==> src/rtl/adder_arbiter.sv <==
// Round-robin arbiter sharing one self-timed 4-phase adder among N clocked requesters.
// Optional watchdog enabled by defining ADDER_ARB_TIMEOUT_EN.
module adder_arbiter #(
    parameter int WIDTH   = 10,
    parameter int N       = 4,
    parameter int TIMEOUT = 255
) (
    input  logic               clk,
    input  logic               rst_n,
    input  logic [N-1:0]       req_valid,
    input  logic [N*WIDTH-1:0] req_op1,
    input  logic [N*WIDTH-1:0] req_op2,
    output logic [N-1:0]       req_ready,
    output logic [N-1:0]       resp_valid,
    output logic [WIDTH-1:0]   resp_data,
    input  logic [N-1:0]       resp_ready,
    output logic               add_lreq1,
    output logic               add_lreq2,
    output logic [WIDTH-1:0]   add_ldata1,
    output logic [WIDTH-1:0]   add_ldata2,
    input  logic               add_lack1,
    input  logic               add_lack2,
    input  logic               add_rreq,
    input  logic [WIDTH-1:0]   add_rdata,
    output logic               add_rack,
    output logic               timeout_err
);

    localparam int PW = $clog2(N);
    localparam logic [N-1:0] ONE = N'(1);

    localparam logic [2:0] IDLE     = 3'd0;
    localparam logic [2:0] ISSUE    = 3'd1;
    localparam logic [2:0] IN_RTZ   = 3'd2;
    localparam logic [2:0] OUT_WAIT = 3'd3;
    localparam logic [2:0] OUT_RTZ  = 3'd4;
    localparam logic [2:0] RESP     = 3'd5;

    if (N < 2 || N > 8 || TIMEOUT < 1) begin : g_param_check
        $error("adder_arbiter: parameter out of range");
    end

    logic [2:0]    state;
    logic [PW-1:0] rr_ptr;
    logic [PW-1:0] cur;
    logic [PW-1:0] gnt_idx;
    logic [PW-1:0] idx;
    logic [PW-1:0] nxt_ptr;
    logic          found;
    logic          moving;
    logic          tmo;
    logic [1:0]    lack1_sy;
    logic [1:0]    lack2_sy;
    logic [1:0]    rreq_sy;
    logic          lack1_s;
    logic          lack2_s;
    logic          rreq_s;

    assign lack1_s = lack1_sy[1];
    assign lack2_s = lack2_sy[1];
    assign rreq_s  = rreq_sy[1];
    assign nxt_ptr = (cur == PW'(N - 1)) ? '0 : cur + 1'b1;

    // The adder handshake signals are asynchronous to clk
    always_ff @(posedge clk or negedge rst_n) begin
        if (!rst_n) begin
            lack1_sy <= '0;
            lack2_sy <= '0;
            rreq_sy  <= '0;
        end else begin
            lack1_sy <= {lack1_sy[0], add_lack1};
            lack2_sy <= {lack2_sy[0], add_lack2};
            rreq_sy  <= {rreq_sy[0], add_rreq};
        end
    end

    always_comb begin
        found   = 1'b0;
        gnt_idx = '0;
        idx     = '0;
        for (int k = 0; k < N; k++) begin
            idx = PW'((int'(rr_ptr) + k) % N);
            if (!found && req_valid[idx]) begin
                found   = 1'b1;
                gnt_idx = idx;
            end
        end
    end

    always_comb begin
        moving = 1'b0;
        case (state)
            IDLE:     moving = found;
            ISSUE:    moving = lack1_s & lack2_s;
            IN_RTZ:   moving = ~lack1_s & ~lack2_s;
            OUT_WAIT: moving = rreq_s;
            OUT_RTZ:  moving = ~rreq_s;
            RESP:     moving = resp_ready[cur];
            default:  moving = 1'b1;
        endcase
    end

`ifdef ADDER_ARB_TIMEOUT_EN
    localparam int CW = ($clog2(TIMEOUT + 1) < 8) ? 8 : $clog2(TIMEOUT + 1);

    logic [CW-1:0] cnt;
    logic          busy;

    assign busy = (state == ISSUE) || (state == IN_RTZ) ||
                  (state == OUT_WAIT) || (state == OUT_RTZ);
    assign tmo  = busy && (cnt == CW'(TIMEOUT - 1));

    always_ff @(posedge clk or negedge rst_n) begin
        if (!rst_n)
            cnt <= '0;
        else if (!busy || moving || tmo)
            cnt <= '0;
        else
            cnt <= cnt + 1'b1;
    end
`else
    assign tmo = 1'b0;
`endif

    always_ff @(posedge clk or negedge rst_n) begin
        if (!rst_n) begin
            state       <= IDLE;
            rr_ptr      <= '0;
            cur         <= '0;
            req_ready   <= '0;
            resp_valid  <= '0;
            resp_data   <= '0;
            add_lreq1   <= 1'b0;
            add_lreq2   <= 1'b0;
            add_ldata1  <= '0;
            add_ldata2  <= '0;
            add_rack    <= 1'b0;
            timeout_err <= 1'b0;
        end else begin
            req_ready   <= '0;
            timeout_err <= tmo;
            if (tmo) begin
                // Abandon the adder transaction but still release the requester
                add_lreq1  <= 1'b0;
                add_lreq2  <= 1'b0;
                add_rack   <= 1'b0;
                resp_data  <= '0;
                resp_valid <= ONE << cur;
                state      <= RESP;
            end else if (moving) begin
                case (state)
                    IDLE: begin
                        cur        <= gnt_idx;
                        req_ready  <= ONE << gnt_idx;
                        add_ldata1 <= req_op1[gnt_idx*WIDTH +: WIDTH];
                        add_ldata2 <= req_op2[gnt_idx*WIDTH +: WIDTH];
                        add_lreq1  <= 1'b1;
                        add_lreq2  <= 1'b1;
                        state      <= ISSUE;
                    end
                    ISSUE: begin
                        add_lreq1 <= 1'b0;
                        add_lreq2 <= 1'b0;
                        state     <= IN_RTZ;
                    end
                    IN_RTZ: state <= OUT_WAIT;
                    OUT_WAIT: begin
                        resp_data <= add_rdata;
                        add_rack  <= 1'b1;
                        state     <= OUT_RTZ;
                    end
                    OUT_RTZ: begin
                        add_rack   <= 1'b0;
                        resp_valid <= ONE << cur;
                        state      <= RESP;
                    end
                    RESP: begin
                        resp_valid <= '0;
                        rr_ptr     <= nxt_ptr;
                        state      <= IDLE;
                    end
                    default: state <= IDLE;
                endcase
            end
        end
    end

endmodule

==> config.mk <==
export PLATFORM = ihp-sg13g2
export DESIGN_NAME = adder_arbiter
export DESIGN_NICKNAME = d
export VERILOG_FILES = /design/src/rtl/adder_arbiter.sv
export SDC_FILE = /design/constraint.sdc
export NUM_CORES = 1
export LEC_CHECK = 0
export BUFFER_PORTS_ARGS = -buffer_cell sg13g2_buf_4
export CORE_MARGIN = 35
export CORE_UTILIZATION = 53
export CTS_CLUSTER_DIAMETER = 60
export DETAILED_ROUTE_END_ITERATION = 6
export HOLD_SLACK_MARGIN = 0.06
export PLACE_DENSITY = 0.85
export RECOVER_POWER = 100
export REMOVE_ABC_BUFFERS = 1
export SLEW_MARGIN = 20
export SYNTH_ARGS = -nofsm -noshare
export SYNTH_HDL_FRONTEND = slang
export SYNTH_SLANG_ARGS = --single-unit
==> constraint.sdc <==
create_clock -name clk -period 1.7 [get_ports clk]
set_clock_uncertainty 0.05 [all_clocks]
set_input_delay 0.34 -clock clk [delete_from_list [all_inputs] [get_ports clk]]
set_output_delay 0.34 -clock clk [all_outputs]
set_load 0.02 [all_outputs]
-- After elaboration in Yosys (flattened, before gate mapping)
Index checks and enable logic that the tools add are counted.
- register bits after elaboration: 53
- input bits: 103
- output and inout bits: 42
- word-level logic and storage cells: 80
- $add $sub $neg: 4
- $mul: 1
- $lt $le $gt $ge: 5
- eq/ne operators: 6
- shift operators: 4
- multiplexer cells: 26
- bitwise operators: 5
- reductions and logical operators: 16
- operator list (kind ; number):
    indexed part select 40 x 7 -> 10 bit ; 2
    < comparator 2 x 3 -> 1 bit, second input constant ; 5
    one-hot mux 3 bit (5 select lines) ; 1
    AND reduction 2 bit ; 6
    binary-select mux 1 bit (select 2 bit) ; 5
    2-to-1 mux 2 bit ; 5
    2-to-1 mux 1 bit ; 9
    2-to-1 mux 4 bit ; 2
    one-hot mux 4 bit (2 select lines) ; 1
    left shift 1 x 2 -> 4 bit, first input constant ; 2
    equality test 3 x 2 -> 1 bit, second input constant ; 2
    equality test 3 bit, second input constant ; 2
    one-hot mux 1 bit (6 select lines) ; 1
    nonzero test 2 bit ; 3
    multiplier 2 x 3 -> 5 bit, second input constant ; 1
    adder 2 x 1 -> 2 bit, second input constant ; 2
    adder 2 bit, second input constant ; 2
    one-hot mux 1 bit (2 select lines) ; 2
    equality test 3 x 1 -> 1 bit, second input constant ; 1
    logical AND 1 bit ; 3
    zero test 1 bit ; 3
    zero test 3 bit ; 1
    inverter 1 bit ; 3
    AND 1 bit ; 2
    equality test 2 bit, second input constant ; 1

-- Logic depth before layout (Yosys ltp)
Gate-level depths: netlist (run 1).
- word-level depth: 15
- gate-level depth with buffers: 8
- gate-level depth less buffers: 5

-- Worst setup path before layout (run 1)
Ideal clock, no wire load.
- path kind: input-to-reg
- from: input req_valid[0]
- to: register add_ldata1[2]
- library setup time: 0.128 ns
- arrival time: 1.018 ns
- required time: 1.522 ns
- setup slack: 0.504 ns
- stages on the path: 7
- path buffers: 2
- path through: nor2b_1 a221oi_1 buf_4 buf_8 and3_1 o21ai_1 a22oi_1
- longest elaborated chain between the ends: 14
- elaborated cells on any way between the ends: 26
- those cells by class: mul: 1; shift: 1; mux: 17; reduce/logical: 7
- ends and longest elaborated chain (what ; line ; source):
    start: declaration ; 10 ; input logic [N-1:0] req_valid,
    binary-select mux 1 bit (select 2 bit) ; 83 ; if (!found && req_valid[idx]) begin
    2-to-1 mux 1 bit (implied by the code) ; 83 ;
    2-to-1 mux 1 bit ; 83 ;
    zero test 1 bit ; 83 ;
    logical AND 1 bit ; 83 ;
    2-to-1 mux 1 bit ; 83 ;
    zero test 1 bit ; 83 ;
    logical AND 1 bit ; 83 ;
    2-to-1 mux 1 bit ; 83 ;
    zero test 1 bit ; 83 ;
    logical AND 1 bit ; 83 ;
    2-to-1 mux 2 bit / 2-to-1 mux 1 bit (equally long branches) ; 83 ;
    multiplier 2 x 3 -> 5 bit / one-hot mux 1 bit (6 select lines) (equally long branches) ; 155, 92 ;
    indexed part select 40 x 7 -> 10 bit / AND reduction 2 bit (equally long branches) ; - ;
    end signal: assignment ; 155 ; add_ldata1 <= req_op1[gnt_idx*WIDTH +: WIDTH];
    end: declaration ; 19 ; output logic [WIDTH-1:0] add_ldata1,
Several ways; a longest one is shown, not always the timed one. The select of a mux whose other input is x is not followed.
A chain may end at the register's enable or synchronous reset.

-- Worst setup path in the final report (run 1)
- from: register rr_ptr[1]
- to: register add_ldata1[4]
- longest elaborated chain between the ends: 14
- elaborated cells on any way between the ends: 29
- those cells by class: add/sub: 3; mul: 1; shift: 1; mux: 17; reduce/logical: 7
- ends and longest elaborated chain (what ; line ; source):
    start: declaration ; 44 ; logic [PW-1:0] rr_ptr;
    start signal: assignment ; 179 ; rr_ptr <= nxt_ptr;
    parallel branches: the longest is 14 deep, another holds multiplier 2 x 3 -> 5 bit ; - ;
Several ways; the timed one is not identified. The select of a mux whose other input is x is not followed.

==> impl_metrics.csv, run 1 <==
group,metric,value,unit
synth,synth_most_common_cell,"dfrbpq_1",
worst_setup_path,r2r_cells,8,
global_route,grt_max_degree,9,
sta,rsz0062_at_grt,"no",
global_route,antenna_found_initial,0,
synth,synth_commonest_cells,"dfrbpq_1 (53), inv_1 (47), o21ai_1 (31)",
synth,synth_ff_type,"dfrbpq_1",
global_route,track_usage,7.19,%
worst_setup_path,path_max_fanout,8,
cts,cts.clk_slew.worst_paths,50,ps
synth,synth_seq_area_share,47.0,%
cts,cts_setup_buffers,0,
floorplanning,core-area,10000,um^2
worst_setup_path,cp_data_required_time,1760,ps
global_route,grt_pass1_wl,22900,um
synth,synthTopCellsByArea,"dfrbpq_1 (47%), a221oi_1 (5.5%), o21ai_1 (5.1%), a22oi_1 (4.9%), and3_1 (4.8%)",
synth,syn-mean-instance-area,17.0,um^2
floorplanning,tapcell.inserted,0,
placed_design,routabilityCongestion,0.594,
worst_setup_path,arrival,1620,ps
placed_design,hpwl,13700,um
finish,area_growth,32.4,%
synth,netlist_area,5520,um^2
global_route,gr-total-overflow,0,
pwr,p_sw,1.72,mW
routing,wirelength,15900,um
synth,syn-instance-count,325,
cts,cts_root_buf,"buf_4",
finish,utilization,73.1,%
synth,yosysWarnings,1,
pwr,power_frac_seq,50.6,%
sta,setup_viol,0,
routing,postRouteAntennaNets,0,
finish,n_antenna_cell,0,
floorplanning,die_area,29600,um^2
cts,insertion_delay,230,ps
cts,cts_buffers,9,
routing,wl_per_cell,32.1,um
routing,route.detailed.drc,0,
routing,drtIter0Drc,162,
sta,relSlewSlack,85.7,%
sta,max_freq,0.641,GHz
cts,cts_num_sinks,53,
finish,final_cell_count_no_fill,496,
finish,postLayoutCellArea,7310,um^2
pwr,swShare,33.0,%
pwr,total_power,5.21,mW
sta,min_period_over_period,91.8,%
sta,drv_fanout,0,
cts,holdBufCountCts,0,
hold_path,hold_path_class,"reg -> reg",
cts,cts_resized,0,
pwr,cellPowerDensity,712,nW/um^2
floorplanning,pin_count,145,
cts,h-tree-depth,3,
cts,clk_path_buf_depth,2,
sta,drv_slew,0,
synth,synth.top_cell.area_share,47.0,%
flow_run,drv_cap,0,
pwr,intPower,3.49,mW
placed_design,placedCellCount,484,
finish,fillers,488,
worst_setup_path,criticalPathCategory,"reg -> reg",
floorplanning,die_w,172,um
placed_design,port-buffer-count,143,
sta,tightest_slew,359,ps
routing,vias,2960,
hold_path,hold_depth,0,
pwr,peakVddDrop,8140,uV
floorplanning,row_count,26,
pwr,leakagePower,219,nW
global_route,grt_pass1_vias,3046,
placed_design,placed_cell_area,7490,um^2
routing,via_per_inst,5.97,
sta,hold_viol,0,
finish,drive_above_1_share,23.0,%
synth,synth_top_cell_by_area,"dfrbpq_1",
floorplanning,die_h,172,um
worst_setup_path,cp-end-kind,"flip-flop",
routing,first_pass_iters,4,
synth,synthDistinctLibCells,35,
pwr,pwr-share-comb,40.3,%
sta,period_minus_slack,1560,ps
cts,cts_tree,"done",
floorplanning,initial_core_util,55.2,%
finish,fin_nets,598,
outcome,outcome,"finished, final reports clean",
pwr,clockPowerShare,9.0,%
synth,synth.ff_latch_count,53,
worst_setup_path,critPathLaunchType,"flip-flop",
## layout by cell type (no fill, tap or decap), types with 4 or more instances in the layout
cell type	instances
buf_1	82
nor2_1	10
mux2_1	12
a21o_1	4
and3_1	21
nand2_1	10
nor3_1	4
buf_4	108
nor2b_1	7
o21ai_1	31
a221oi_1	21
a22oi_1	25
dfrbpq_1	53
inv_1	50
nand3_1	4
and2_1	4
a21oi_1	29
## worst paths after layout
path	from	end	slack [ps]
max	rr_ptr[1]	add_ldata1[4]	140
min	rreq_sy[0]	rreq_sy[1]	150
min reg2reg	rreq_sy[0]	rreq_sy[1]	150
max reg2reg	rr_ptr[1]	add_ldata1[4]	140
max in group asynchronous	rst_n	add_lreq2	690
min in group asynchronous	rst_n	add_ldata2[3]	390
## critical path, stage by stage, from the launching register on
cell	delay, ps
dfrbpq_1	300
buf_1	180
nor2b_1	160
a22oi_1	120
buf_1	150
buf_1	170
and3_1	120
o21ai_1	110
a22oi_1	90
## routing by layer
layer / up-vias / wire, um / track usage, %
Metal5: - / 0 / 0
Metal4: 0 / 387 / 0
Metal3: 71 / 7650 / 12.0
Metal2: 1359 / 7910 / 17.3
Metal1: 1530 / - / -
## through the flow
step | hold slack (ps) | setup WS, ps | setup TNS, ps
2_1_floorplan | 134 | -475 | -9800
3_3_place_gp | 135 | 216 | 0
3_5_place_dp | 134 | 171 | 0
4_1_cts | 128 | 147 | 0
5_1_grt | 149 | 16.1 | 0
6_report | 147 | 139 | 0
## area by class of cell
cell class,count,area (um^2),area share [%]
multi-input combinational,197,2200,30.1
timing repair buffer,184,2080,28.4
clock inverter,3,16.3,0.223
inverter,49,285,3.90
tie,1,7.26,0.0993
clock buffer,9,131,1.79
sequential,53,2600,35.5
## power by group through the flow
stage / combinational [mW] / sequential, mW / clock (mW)
4_1_cts: 2.41 / 2.66 / 0.480
6_report: 2.10 / 2.64 / 0.470
5_1_grt: 2.32 / 2.67 / 0.526
2_1_floorplan: 0.992 / 2.89 / 0
3_3_place_gp: 2.33 / 2.67 / 0
3_5_place_dp: 2.40 / 2.68 / 0
## flip-flops by register name (all words and copies together) (netlist names)
| name | count |
|---|---|
| rreq_sy | 2 |
| add_lreq2 | 1 |
| resp_valid | 4 |
| lack2_sy | 2 |
| req_ready | 4 |
| lack1_sy | 2 |
| cur | 2 |
| add_ldata1 | 10 |
| add_ldata2 | 10 |
| resp_data | 10 |
| rr_ptr | 2 |
| state | 3 |
| add_rack | 1 |
## kinds of logic after synthesis
group / share of synthesized area [%]
flops: 47.0
mux: 5.33
other cells: 0.132
compound gates: 21.2
buf+inv: 12.7
xor+xnor: 0.263
simple gates: 13.3
Note: power is estimated with default switching activity, not from simulation.
==> inputs of run 2 (changes only) <==
PLACE_DENSITY = 0.86   (was 0.85)
==> run 2 against run 1 <==
Effect of this change: non-clock buffer count grew 4; design area rose by 0.52%; sequential power hardly changed; final cell count is 0.81% higher; die area is the same; register-to-register slack improved by 20 ps; utilization is 0.38 points higher; wire length is 3.5% higher; count of clock-buffer cells in the layout did not move; combinational power hardly changed; critical endpoint is now add_ldata1[3].
==> impl_metrics.csv, run 2 (same netlist as run 1, synthesis figures left out) <==
group,metric,value,unit
finish,top_regs,"add_ldata1 x10, add_ldata2 x10, resp_data x10",
routing,postRouteAntennaNets,0,
pwr,swShare,33.2,%
floorplanning,row_count,26,
pwr,peakVddDrop,9930,uV
sta,tightest_slew,356,ps
finish,area_growth,33.1,%
sta,hold_viol,0,
sta,rsz0062_at_grt,"no",
sta,relSlewSlack,85.8,%
pwr,p_sw,1.74,mW
sta,max_freq,0.650,GHz
finish,final_cell_mix,"buf_4 (108), buf_1 (81), dfrbpq_1 (53)",
flow_run,drv_cap,0,
floorplanning,die_h,172,um
pwr,power_frac_seq,50.4,%
floorplanning,initial_core_util,55.2,%
cts,cts_root_buf,"buf_4",
pwr,total_power,5.24,mW
floorplanning,pin_count,145,
routing,drtIter0Drc,176,
routing,top_layer,"Metal4",
worst_setup_path,critPathLaunchType,"flip-flop",
floorplanning,die_area,29600,um^2
finish,fin_nets,602,
pwr,intPower,3.50,mW
pwr,clockPowerShare,9.0,%
finish,n_antenna_cell,0,
worst_setup_path,cp_data_required_time,1760,ps
sta,min_period_over_period,90.5,%
cts,cts_num_sinks,53,
cts,cts_buffers,9,
placed_design,placedCellCount,488,
cts,clk_path_buf_depth,2,
cts,insertion_delay,240,ps
routing,metal3_length,7810,um
routing,vias,3021,
finish,drive_above_1_share,23.8,%
global_route,gr-total-overflow,0,
floorplanning,core-area,10000,um^2
worst_setup_path,path_max_fanout,8,
routing,wirelength,16500,um
global_route,grt_pass1_wl,23500,um
pwr,pwr-share-comb,40.5,%
routing,route.detailed.drc,0,
worst_setup_path,cp-end-kind,"flip-flop",
worst_setup_path,arrival,1590,ps
global_route,grt_max_degree,9,
sta,setup_viol,0,
routing,via_per_inst,6.04,
floorplanning,die_w,172,um
pwr,leakagePower,219,nW
global_route,grt_pass1_vias,3122,
global_route,track_usage,7.36,%
routing,routed-wl-metal4,413,um
cts,cts.clk_slew.worst_paths,50,ps
sta,drv_fanout,0,
cts,h-tree-depth,3,
sta,period_minus_slack,1540,ps
worst_setup_path,criticalPathCategory,"reg -> reg",
cts,cts_setup_buffers,0,
cts,holdBufCountCts,0,
finish,final_common_cell,"buf_4",
routing,routedLengthmetal2,8270,um
pwr,cellPowerDensity,713,nW/um^2
sta,drv_slew,0,
routing,first_pass_iters,4,
finish,final_cell_count_no_fill,500,
placed_design,routabilityCongestion,0.592,
hold_path,hold_path_class,"reg -> reg",
finish,fillers,472,
routing,wl_per_cell,33.0,um
cts,cts_resized,0,
worst_setup_path,r2r_setup_slack,160,ps
global_route,antenna_found_initial,0,
placed_design,hpwl,14100,um
floorplanning,tapcell.inserted,0,
cts,cts_tree,"done",
sta,worst_slack,161,ps
placed_design,pre_cts_ws,158,ps
outcome,outcome,"finished, final reports clean",
placed_design,port-buffer-count,143,
## run 2: changes by cell type in the layout (fill, tap and decap cells not counted)
cell	delta
buf_1	-1
buf_2	+5
## run 2: per-stage QoR
step / util (%) / TNS [ps] / instance area, um^2 / hold WS (ps)
2_1_floorplan: - / -9800 / 5100 / 134
3_3_place_gp: 75.3 / 0 / 7530 / 135
3_5_place_dp: 75.3 / 0 / 7530 / 138
4_1_cts: 76.7 / 0 / 7670 / 127
5_1_grt: 73.5 / 0 / 7350 / 156
6_report: 73.5 / 0 / 7350 / 149
## run 2: layer usage
| metal | track usage [%] | vias to the layer above |
|---|---|---|
| Metal1 | - | 1543 |
| Metal5 | 0 | - |
| Metal4 | 0.121 | 0 |
| Metal3 | 12.2 | 83 |
| Metal2 | 17.7 | 1395 |
## run 2: worst max-delay path: stages, from the launching register on
cell      delay [ps]
dfrbpq_1         320
buf_1            160
nand2_1           80
a21o_1           130
and3_1           180
buf_4            140
a221oi_1         240
a22oi_1          110
## run 2: layout make-up
type	count	area, um^2	area share (%)
clock buffer	9	131	1.78
clock inverter	3	16.3	0.222
timing repair buffer	188	2110	28.8
multi-input combinational	197	2200	29.9
sequential	53	2600	35.3
tie	1	7.26	0.0988
inverter	49	285	3.88
## run 2: worst paths after layout
| check | start | endpoint | cells past startpoint |
|---|---|---|---|
| setup / recovery | rr_ptr[1] | add_ldata1[3] | 7 |
| hold / removal | lack2_sy[0] | lack2_sy[1] | 0 |
| setup reg to reg | rr_ptr[1] | add_ldata1[3] | 7 |
| hold reg to reg | lack2_sy[0] | lack2_sy[1] | 0 |
| max in group asynchronous | rst_n | resp_data[7] | 3 |
| min in group asynchronous | rst_n | add_ldata1[7] | 1 |
## run 2: power groups by stage
stage | logic, mW | clock network [mW] | registers, mW
after global routing | 2.35 | 0.525 | 2.68
after CTS | 2.43 | 0.485 | 2.67
after global placement | 2.34 | 0 | 2.67
after detailed placement | 2.42 | 0 | 2.69
final | 2.12 | 0.474 | 2.64
after floorplan | 0.992 | 0 | 2.89
